## config.mk

```make
export PLATFORM = ihp-sg13g2
export DESIGN_NAME = arbitrated_output_stage
export DESIGN_NICKNAME = d
export VERILOG_FILES = /design/src/rtl/arbitrated_output_stage.sv
export SDC_FILE = /design/constraint.sdc
export NUM_CORES = 1
export LEC_CHECK = 0
export BUFFER_PORTS_ARGS = -buffer_cell sg13g2_buf_2
export CORE_AREA = 18 18 81 84
export CTS_CLUSTER_DIAMETER = 150
export DETAILED_ROUTE_END_ITERATION = 6
export DIE_AREA = 0 0 99 102
export GPL_TIMING_DRIVEN = 0
export PLACE_DENSITY = 0.73
export SLEW_MARGIN = 20
export SYNTH_ARGS = -nofsm -noshare
export SYNTH_HDL_FRONTEND = slang
export SYNTH_SLANG_ARGS = --single-unit
```

## constraint.sdc

```tcl
create_clock -name clock -period 1.6 [get_ports clock]
set_clock_uncertainty 0.15 [all_clocks]
set_input_delay 0 -clock clock [delete_from_list [all_inputs] [get_ports clock]]
set_output_delay 0 -clock clock [all_outputs]
set_load 0.01 [all_outputs]
```

## src/rtl/arbitrated_output_stage.sv

```systemverilog
// N-to-1 valid/ready merger driven by an external one-hot grant arbiter.
// Granted channel data is registered with its source index; full throughput.
module arbitrated_output_stage #(
    parameter  int SIZE        = 4,
    parameter  int WIDTH       = 8,
    localparam int INDEX_WIDTH = $clog2(SIZE)
) (
    input  logic                    clock,
    input  logic                    reset,
    input  logic [SIZE-1:0]         channel_valid,
    input  logic [SIZE*WIDTH-1:0]   channel_data,
    output logic [SIZE-1:0]         channel_ready,
    output logic [SIZE-1:0]         arbiter_requests,
    input  logic [SIZE-1:0]         arbiter_grant,
    output logic                    output_valid,
    input  logic                    output_ready,
    output logic [WIDTH-1:0]        output_data,
    output logic [INDEX_WIDTH-1:0]  output_channel,
    output logic                    protocol_error
);

    typedef enum logic {
        EMPTY = 1'b0,
        FULL  = 1'b1
    } state_t;

    state_t                 r_state;
    state_t                 w_state_next;
    logic [WIDTH-1:0]       r_data;
    logic [INDEX_WIDTH-1:0] r_channel;
    logic                   r_error;

    logic                   w_load_enable;
    logic                   w_onehot0;
    logic                   w_grant_legal;
    logic                   w_transfer;
    logic [WIDTH-1:0]       w_mux_data;
    logic [INDEX_WIDTH-1:0] w_mux_index;

    // Reset gates loading so no channel is handshaken while state is clearing.
    assign w_load_enable    = ~reset & (~output_valid | output_ready);
    assign arbiter_requests = w_load_enable ? channel_valid : '0;

    assign w_onehot0     = (arbiter_grant & (arbiter_grant - SIZE'(1))) == '0;
    assign w_grant_legal = w_onehot0 &&
                           ((arbiter_grant & ~arbiter_requests) == '0);

    assign channel_ready = (w_load_enable && w_grant_legal)
                         ? (arbiter_grant & channel_valid) : '0;
    assign w_transfer    = |channel_ready;

    always_comb begin
        w_mux_data  = '0;
        w_mux_index = '0;
        for (int k = 0; k < SIZE; k++) begin
            if (channel_ready[k]) begin
                w_mux_data  = w_mux_data | channel_data[k*WIDTH +: WIDTH];
                w_mux_index = w_mux_index | INDEX_WIDTH'(k);
            end
        end
    end

    always_comb begin
        w_state_next = r_state;
        unique case (r_state)
            EMPTY: begin
                if (w_transfer) w_state_next = FULL;
            end
            FULL: begin
                if (w_transfer)        w_state_next = FULL;
                else if (output_ready) w_state_next = EMPTY;
            end
            default: w_state_next = EMPTY;
        endcase
    end

    always_ff @(posedge clock) begin
        if (reset) begin
            r_state <= EMPTY;
        end else begin
            r_state <= w_state_next;
        end
    end

    always_ff @(posedge clock) begin
        if (reset) begin
            r_data    <= '0;
            r_channel <= '0;
        end else if (w_transfer) begin
            r_data    <= w_mux_data;
            r_channel <= w_mux_index;
        end
    end

    // Sticky until reset so software can observe a misbehaving arbiter.
    always_ff @(posedge clock) begin
        if (reset) begin
            r_error <= 1'b0;
        end else if (w_load_enable && !w_grant_legal) begin
            r_error <= 1'b1;
        end
    end

    assign output_valid   = (r_state == FULL);
    assign output_data    = r_data;
    assign output_channel = r_channel;
    assign protocol_error = r_error;

endmodule

```

# Yosys cells after proc, flatten, opt, wreduce, memory -nomap -nowiden
# Index checks and enable logic that the tools add are counted.
# W data, S select, Z words.
[word_totals]
register_bits = 12
latchBits = 0
ramBits = 0
romBits = 0
input_bits = 43
mem_count = 0
[classes]
add_sub_neg = 1
multipliers = 0
div = 0
order_cmp = 0
eq_ne = 0
shifts = 0
n_mux = 13
n_bitwise = 11
reduce_logical = 7
[op_table]
columns = ["operator", "count"]
rows = [
  ["$mux W8", 4],
  ["$or A8 B8 Y8", 3],
  ["$and A4 B4 Y4", 3],
  ["$logic_not A4 Y1", 2],
  ["$mux W4", 2],
  ["$mux W1", 4],
  ["$mux W2", 2],
  ["$not A4 Y4", 1],
  ["$reduce_or A4 Y1", 1],
  ["$sub A4 B1 Y4 const B", 1],
  ["$logic_and A1 B1 Y1", 3],
  ["$not A1 Y1", 2],
  ["$pmux W1 S2", 1],
  ["$and A1 B1 Y1", 1],
  ["$logic_not A1 Y1", 1],
  ["$or A1 B1 Y1", 1],
]

# Logic depth before layout (Yosys ltp)
# Gate-level depths: netlist of run 1.
[depth]
ltp_word = 17
depth_mapped = 7
mapped_depth_nobuf = 5

# Worst setup path before layout of run 1
# No wires, ideal clock.
[synth_path]
path_kind = "register to register"
startpoint = "reg r_state, in the netlist output_valid"
endpoint = "reg r_data[3], in the netlist output_data[3]"
setup_time_ps = 122
arrival_time_ps = 962
required_ps = 1328
path_slack_ps = 367
stages_incl_launch_ff = 7
n_path_buf = 1
period_less_slack_ps = 1233
cell_sequence = "dfrbpq_1 nor2b_2 nor3_1 or4_1 nand3_1 buf_8 mux2_1"
[synth_via]
elab_chain_cells = 17
elab_cells_between_ends = 18
[synth_lines]
columns = ["item", "line_no", "source"]
rows = [
  ["start, declared", "27", "state_t r_state;"],
  ["start signal, assigned", "81", "r_state <= w_state_next;"],
  ["$not A1 Y1 *", "n/a", ""],
  ["$or A1 B1 Y1 *", "41", "assign w_load_enable = ~reset & (~output_valid | output_ready);"],
  ["$and A1 B1 Y1 *", "41", ""],
  ["$mux W4", "42", "assign arbiter_requests = w_load_enable ? channel_valid : '0;"],
  ["$not A4 Y4", "46", "((arbiter_grant & ~arbiter_requests) == '0);"],
  ["$and A4 B4 Y4", "46", ""],
  ["$logic_not A4 Y1", "46", ""],
  ["$logic_and A1 B1 Y1", "45", "assign w_grant_legal = w_onehot0 &&"],
  ["$logic_and A1 B1 Y1 *", "48", "assign channel_ready = (w_load_enable && w_grant_legal)"],
  ["$mux W4 *", "49", "? (arbiter_grant & channel_valid) : '0;"],
  ["$mux W8", "56", "if (channel_ready[k]) begin"],
  ["$or A8 B8 Y8", "57", "w_mux_data = w_mux_data | channel_data[k*WIDTH +: WIDTH];"],
  ["$mux W8", "56", ""],
  ["$or A8 B8 Y8", "57", ""],
  ["$mux W8", "56", ""],
  ["$or A8 B8 Y8", "57", ""],
  ["$mux W8", "56", ""],
  ["end signal, assigned", "90", "r_data <= w_mux_data;"],
  ["end, declared", "29", "logic [WIDTH-1:0] r_data;"],
]
# Every way passes the cells marked *; elsewhere a longest branch is shown, timed or not.
# A chain may end at the register's enable or synchronous reset.

# Worst setup path in the final report of run 1
[layout_path]
startpoint = "in output_ready"
endpoint = "reg r_data[3], in the netlist output_data[3]"
[layout_via]
elab_chain_cells = 16
elab_cells_between_ends = 17
[layout_lines]
columns = ["item", "line_no", "source"]
rows = [
  ["start, declared", "16", "input logic output_ready,"],
  ["$or A1 B1 Y1 *", "41", ""],
  ["$and A1 B1 Y1 *", "41", ""],
  ["$mux W4", "42", ""],
  ["$not A4 Y4", "46", ""],
  ["$and A4 B4 Y4", "46", ""],
  ["$logic_not A4 Y1", "46", ""],
  ["$logic_and A1 B1 Y1", "45", ""],
  ["$logic_and A1 B1 Y1 *", "48", ""],
  ["$mux W4 *", "49", ""],
  ["$mux W8", "56", ""],
  ["$or A8 B8 Y8", "57", ""],
  ["$mux W8", "56", ""],
  ["$or A8 B8 Y8", "57", ""],
  ["$mux W8", "56", ""],
  ["$or A8 B8 Y8", "57", ""],
  ["$mux W8", "56", ""],
]
# Marks and branches as above.

==> results.toml, run 1 <==
[timing]
drv_fanout = 0
setup_viol = 0
period_needed_ns = 1.540
worst_pin_slew_ns = 0.1937
slew_headroom_pct = 92.28
fin_setup_tns_ns = 0
finalMaxSlewViolations = 0
period_share_pct = 96.28
max_clock_freq_mhz = 649.2
finalHoldViolCount = 0
rsz0062_at_grt = "false"

[place]
place.gp.congestion = 0.5639
portBuffers = 61
dp_hpwl_mm = 4.036

[final_layout]
syn_to_final_growth_pct = 80.18
drive_gt1_share_pct = 31.86
multiInputGateArea_um2 = 901.8
nFillCells = 177
nets = 271
antenna_cells = 0
regArea_um2 = 587.9

[global_route]
grt_max_degree = 9
grt_first_pass_wirelength_mm = 8.661
grt_usage_pct = 8.114
grt_pass1_vias = 1190
grt_antenna_before_repair = 0
grt_overflow = 0

[critical_path]
worst_ep_arrival_time_ns = 1.46
start_kind = "input port"
cp.required_ns = 1.52
worstPathMaxFanout = 6
crit_type = "in2reg"
cp-end-kind = "flop"

[die]
die_width_um = 99
core_area_um2 = 4010
tap_cells = 0
ios = 63
die_area_um2 = 10100
start_util_pct = 39.73
rows = 17
die_y_um = 102

[clocking]
cts_buffers = 3
path_clk_slew_ns = 0.07
clock_latency_ns = 0.17
cts_tree = "done"
htree_levels = 1
clock-root-buffer = "buf_2"
ctsLongestPathBuffers = 2
cts_sinks = 12

[synth]
yosys-top-cells-area = "dfrbpq_1 37%, a22oi_1 11%, mux2_1 9.1%"
syn_area_um2 = 1593
synth-seq-cells = 12
synth_top_area_cell = "dfrbpq_1"
synth.avg_cell_area_um2 = 14.62
synthCells = 109
netlist.area_leader.share_pct = 36.92
yosysUniqueCellTypes = 27
yosysSeqAreaShare_pct = 36.92
synth_warnings = 1

[status]
status = "finished clean"

[detailed_routing]
wirelength_mm = 5.770
wl_metal4_um = 420
drt_iter0_drc = 96
route.metal3.wl_mm = 2.253
drc = 0
metal2Wirelength_mm = 3.096
vias = 1257
vias_per_cell = 5.562
wire_per_inst_um = 25.53
postRouteAntennaNets = 0
firstDrtPassIters = 4

[pwr]
p_seq_share_pct = 59.6
power_density_nw_per_um2 = 242.7
internal_power_uw = 560.3
power.total_uw = 696.7
p_clk_share_pct = 14.5
p_switching_uw = 136.3
leakage_uw = 0.09996
combinationalPowerShare_pct = 26.0
swShare_pct = 19.56
ir_worst_vdd_mv = 2.239

[job]
cap_violations = 0

[hold_path]
min_path_type = "in2reg"
## power groups by stage
stage | logic [uW] | registers (uW) | clock network (uW)
2_1_floorplan | 59.9 | 425 | 0
3_3_place_gp | 118 | 423 | 0
3_5_place_dp | 124 | 424 | 0
4_1_cts | 173 | 415 | 103
5_1_grt | 194 | 414 | 114
6_report | 181 | 415 | 101
## timing repair
item                                    in CTS  in global routing
setup buffers                                0                  2
gates resized for setup                      0                  2
endpoints found under the setup margin       0                  8
hold buffers                                33                  0
endpoints found under the hold margin        9                  0
## critical path, cell delays in order
cell and delay [ns]:
dlygate4sd3_1 0.36, buf_2 0.08, nand2b_2 0.14, and4_1 0.14, buf_1 0.10, a22oi_1 0.08
dlygate4sd3_1 0.38, nand2_1 0.06, mux2_1 0.11
## flip-flops by register name (all words and copies together), names as in the netlist
| register | flops |
|---|---|
| output_channel | 2 |
| output_data | 8 |
| output_valid | 1 |
| protocol_error | 1 |
## per-stage QoR
stage               hold WS, ns  setup WS, ns  area [um^2]  cells  util, %
floorplan              -0.07929        0.3665         1673    120        -
global placement        0.06377        0.3288         2226    181    55.52
detailed placement      0.06562       0.07097         2277    188    56.79
CTS                     0.03966       0.04094         2843    224    70.91
global route            0.07859      0.002556         2870    226    71.58
finish                  0.05754       0.05955         2870    226    71.58
## final timing paths
path                            slack, ns        startpoint  depth (start not counted)           endpoint
worst max register to register       0.12      output_valid                          7     output_data[3]
worst min register to register       0.15    protocol_error                          2     protocol_error
worst max-delay path                 0.06      output_ready                          9     output_data[3]
worst min-delay path                 0.06  arbiter_grant[1]                          5  output_channel[0]
## final cells by class
cell class                 instances  area share (%)
timing repair buffer             103           40.39
sequential                        12           20.48
tie                               12           3.034
clock buffer                       3          0.9482
inverter                           4          0.8217
buffer                             7           2.908
multi-input combinational         85           31.42
## cells in the final DEF, fill, tap and decap left out, drive strengths merged
cell type / instances
a21o: 2
a21oi: 3
a22oi: 16
and2: 2
and3: 1
and4: 2
buf: 80
dfrbpq: 12
dlygate4sd3: 33
inv: 4
mux2: 8
nand2: 11
nand2b: 2
nand3: 3
nand4: 2
nor2: 5
nor2b: 13
nor3: 5
nor4: 3
o21ai: 3
or2: 3
or4: 1
tiehi: 12
## routing by layer
metal	up-vias	track usage, %	share of wire (%)
Metal1	622	-	-
Metal5	-	0	0
Metal3	58	10.41	39
Metal4	0	0.04701	7.3
Metal2	577	23.37	54
## cell usage after synthesis (all sizes together)
library cell,instances
and3,1
dfrbpq,12
nand2,11
mux2,8
buf,7
nor2b,13
or4,1
nand2b,2
nor2,5
and4,2
and2,2
a22oi,16
a21oi,3
tiehi,1
nand4,2
o21ai,3
nand3,3
inv,4
or2,3
a21o,2
nor4,3
nor3,5
## kinds of logic (layout without fill, tap and decap cells)
family,Yosys count,after routing,share of synthesized area [%]
AOI/OAI and AO/OA,24,24,16.03
and+or+nand+nor,53,53,30.76
other,1,12,0.4558
DFF,12,12,36.92
muxes,8,8,9.115
buffers and inverters,11,117,6.722
(Power assumes the default switching activity.)
==> inputs of run 2 (changes only) <==
CORE_AREA = default   (was 18 18 81 84)
CORE_MARGIN = 18   (was default)
CORE_UTILIZATION = 40   (was default)
DIE_AREA = default   (was 0 0 99 102)
PLACE_DENSITY = 0.75   (was 0.73)
clock period = 1.4 ns   (was 1.6 ns; I/O delays follow)
==> results.toml, run 2 (same netlist as run 1, synthesis figures left out) <==
[status]
status = "finished clean"

[critical_path]
reg2reg_depth = 7
crit_path_max_incr_delay_ns = 0.21
crit_buf_inv = 2
crit_path_start = "output_valid"
worst_ep_arrival_time_ns = 1.28
cp_top_family = "compound AO/OA/AOI/OAI gates"
crit_type = "reg2reg"
slowest_stage = "dfrbpq_2"
worstPathMaxFanout = 8
r2r_setup_slack_ns = 0.03
start_kind = "flop"
r2r-end = "output_data[2]"
r2r_start = "output_valid"
crit_chain = "nor2b_2, o21ai_1, a21o_2, nand3_1, buf_8, buf_16, mux2_1"
crit_end = "output_data[2]"
cp-end-kind = "flop"
cp.required_ns = 1.31
crit_cells = 7

[die]
start_util_pct = 42.21
die_width_um = 99.11
die_area_um2 = 9822
core_area_um2 = 3774
die_y_um = 99.11
rows = 16
ios = 63
tap_cells = 0

[final_layout]
postLayoutCoreUtil_pct = 79.04
nFillCells = 152
mostFrequentLayoutCell = "buf_2"
largest_register_ffs = 8
syn_to_final_growth_pct = 87.24
antenna_cells = 0
nets = 275
final_cell_mix = "68 x buf_2, 34 x dlygate4sd3_1, 16 x a22oi_1"
drive_gt1_share_pct = 35.22
regArea_um2 = 589.7
multiInputGateArea_um2 = 923.5

[detailed_routing]
wire_per_inst_um = 27.22
postRouteAntennaNets = 0
wirelength_mm = 6.260
vias = 1359
firstDrtPassIters = 4
drc = 0
vias_per_cell = 5.909
drt_iter0_drc = 190

[clocking]
ctsLongestPathBuffers = 2
cts_buffers = 3
htree_levels = 1
cts_tree = "done"
clock-root-buffer = "buf_2"
cts_sinks = 12
clock_latency_ns = 0.17
path_clk_slew_ns = 0.07

[pwr]
power_density_nw_per_um2 = 271.4
leakage_uw = 0.07974
power.total_uw = 809.6
ir_worst_vdd_mv = 2.594

[global_route]
grt_pass1_vias = 1294
grt_max_degree = 9
grt_antenna_before_repair = 0
grt_first_pass_wirelength_mm = 9.244
grt_overflow = 0
grt_usage_pct = 9.079

[timing]
period_needed_ns = 1.374
finalMaxSlewViolations = 0
max_clock_freq_mhz = 727.6
setup_viol = 0
period_share_pct = 98.17
finalHoldViolCount = 0
slew_headroom_pct = 92.37
rsz0062_at_grt = "true"
whs_ns = 0.02779
drv_fanout = 0
worst_pin_slew_ns = 0.1913
layout_setup_ws_ns = 0.02557

[place]
place_ws_ns = -0.1625
place.gp.congestion = 0.5325
portBuffers = 61
dp_hpwl_mm = 4.081

[hold_path]
hold_depth = 4
min_path_type = "in2reg"

[job]
cap_violations = 0
## run 2: final cells by class
type                    count  share of cell area (%)
flip-flops and latches     12                   19.77
repair buffers            107                   41.79
clock buffers               3                  0.9124
inverters                   4                  0.7908
multi-input cells          85                   30.96
plain buffers               7                   2.859
tie cells                  12                   2.920
## run 2: power breakdown
| group | switching, uW | internal (uW) | total [uW] |
|---|---|---|---|
| Combinational | 86.1 | 133 | 219 |
| Clock | 72.5 | 43.1 | 116 |
| Sequential | 3.29 | 472 | 475 |
| Total | 162 | 648 | 810 |
## run 2: per-layer routing
metal	GRT usage (%)	up-vias	wire length, um
Metal5	0	-	0
Metal4	0.8709	0	557
Metal3	11.27	95	2398
Metal2	26.28	631	3304
Metal1	-	633	-
## run 2: stage by stage
step | area [um^2] | TNS (ns) | std cells
2_1_floorplan | 1673 | 0 | 120
3_3_place_gp | 2226 | 0 | 181
3_5_place_dp | 2277 | -1.262 | 188
4_1_cts | 2896 | 0 | 226
5_1_grt | 2983 | -0.1886 | 230
6_report | 2983 | 0 | 230
## run 2: worst min path at each step
stage	from	endpoint	slack [ns]
global route	output_ready	protocol_error	0.02
CTS	output_ready	protocol_error	0.02
detailed placement	channel_valid[2]	arbiter_requests[2]	0.06
global placement	channel_valid[2]	arbiter_requests[2]	0.06
floorplan	channel_valid[0]	arbiter_requests[0]	-0.08
finish	output_ready	protocol_error	0.03
## run 2: repair_timing
item | in CTS | in global routing
hold buffers | 34 | 0
setup buffers | 1 | 4
gates resized for setup | 6 | 9
pin swaps | 0 | 5
endpoints found under the hold margin | 9 | 0
endpoints found under the setup margin | 11 | 13
## run 2: tightest hold or removal path: cells and delay by family
family	cells	cell delay (ns)
buf+inv	1	0.07
compound gates	2	0.12
simple gates	1	0.14
==> inputs of run 3 (changes only) <==
CORE_MARGIN = 20   (was 18)
SKIP_LAST_GASP = 1   (was default)
==> results.toml, run 3 (same netlist as run 1, synthesis figures left out) <==
[pwr]
ir_worst_vdd_mv = 5.123
power_density_nw_per_um2 = 275.4
leakage_uw = 0.07067
power.total_uw = 803.5

[timing]
max_clock_freq_mhz = 744.7
period_needed_ns = 1.343
rsz0062_at_grt = "true"
drv_fanout = 0
slew_headroom_pct = 92.29
period_share_pct = 95.91
worst_pin_slew_ns = 0.1934
finalMaxSlewViolations = 0
finalHoldViolCount = 0
setup_viol = 0

[global_route]
grt_max_degree = 9
grt_usage_pct = 8.354
grt_first_pass_wirelength_mm = 9.496
grt_antenna_before_repair = 0
grt_pass1_vias = 1284
grt_overflow = 0

[critical_path]
critPathMostFrequentCell = "buf_8"
start_kind = "flop"
crit_type = "reg2reg"
crit_path_max_incr_delay_ns = 0.22
slowest_stage = "or4_1"
crit_chain = "nor2b_2, nor3_2, or4_1, nand3_1, buf_8, buf_8, mux2_1"
cp_top_family = "simple AND/OR/NAND/NOR gates"
cp.required_ns = 1.30
worstPathMaxFanout = 8
worst_ep_arrival_time_ns = 1.25
cp-end-kind = "flop"
crit_buf_inv = 2

[final_layout]
design_area_um2 = 2918
final_cell_mix = "66 x buf_2, 34 x dlygate4sd3_1, 16 x a22oi_1"
final_cell_count_no_fill = 226
drive_gt1_share_pct = 34.07
postLayoutCoreUtil_pct = 81.83
largest_register_ffs = 8
antenna_cells = 0
nets = 271
mostFrequentLayoutCell = "buf_2"
syn_to_final_growth_pct = 83.14

[clocking]
path_clk_slew_ns = 0.06
clock-root-buffer = "buf_2"
clock_latency_ns = 0.16
cts_buffers = 3
htree_levels = 1
ctsLongestPathBuffers = 2
cts_tree = "done"
cts_sinks = 12

[detailed_routing]
postRouteAntennaNets = 0
wire_per_inst_um = 28.11
wl_metal4_um = 435
metal2Wirelength_mm = 3.449
wirelength_mm = 6.353
route.metal3.wl_mm = 2.467
vias = 1325
firstDrtPassIters = 4
vias_per_cell = 5.863
drc = 0
drt_iter0_drc = 168

[place]
dpl_cell_area_um2 = 2277
place.gp.congestion = 0.5771
dp.cells = 188
portBuffers = 61
dp_hpwl_mm = 4.113

[status]
status = "finished clean"

[die]
die_area_um2 = 10630
tap_cells = 0
ios = 63
rows = 15
die_y_um = 103.1
start_util_pct = 44.68
die_width_um = 103.1
core_area_um2 = 3565

[hold_path]
min_path_type = "in2reg"

[job]
cap_violations = 0
[run 3: report_power, final]
part / total (uW) / switching (uW) / internal [uW]
clock network: 116 / 73.2 / 43.1
registers: 475 / 3.15 / 471
logic: 213 / 84.0 / 129
[run 3: metal layers]
| metal | vias up | track usage, % | part of all wire, % |
|---|---|---|---|
| Metal2 | 624 | 23.86 | 54 |
| Metal3 | 79 | 10.92 | 39 |
| Metal4 | 0 | 0.4545 | 6.8 |
| Metal1 | 622 | - | - |
| Metal5 | - | 0 | 0 |
[run 3: worst register-to-register path, stage delays in order (launching register included)]
cell and delay [ns]:
dfrbpq_2 0.21, nor2b_2 0.18, nor3_2 0.07, or4_1 0.22, nand3_1 0.08, buf_8 0.10, buf_8 0.08, mux2_1 0.16
[run 3: metrics by stage]
step	hold slack [ns]	worst slack [ns]	setup TNS (ns)
2_1_floorplan	-0.07929	0.1665	0
3_3_place_gp	0.05917	0.1287	0
3_5_place_dp	0.05931	-0.1396	-1.096
4_1_cts	0.02491	0.02735	0
5_1_grt	0.04519	-0.02379	-0.04026
6_report	0.02982	0.05719	0
[run 3: area by class of cell]
| class | count | area (um^2) |
|---|---|---|
| repair buffers | 103 | 1187 |
| inverters | 4 | 23.59 |
| flip-flops and latches | 12 | 589.7 |
| tie cells | 12 | 87.09 |
| plain buffers | 7 | 83.46 |
| fillers | 135 | 647.7 |
| clock buffers | 3 | 27.22 |
| multi-input cells | 85 | 919.9 |
[run 3: path summary, 6_finish.rpt]
path                       start        endpoint  slack (ns)  depth (start not counted)
setup / recovery    output_valid  output_data[6]        0.06                          7
setup reg to reg    output_valid  output_data[6]        0.06                          7
hold / removal      output_ready  protocol_error        0.03                          4
hold reg to reg   protocol_error  protocol_error        0.15                          2
[run 3: what timing repair did]
item / 4_1_cts / 5_1_grt
hold buffers: 34 / 0
pin swaps: 0 / 1
hold endpoints to repair: 9 / 0
endpoints found under the setup margin: 8 / 12
setup buffers: 1 / 0
gates resized for setup: 2 / 7
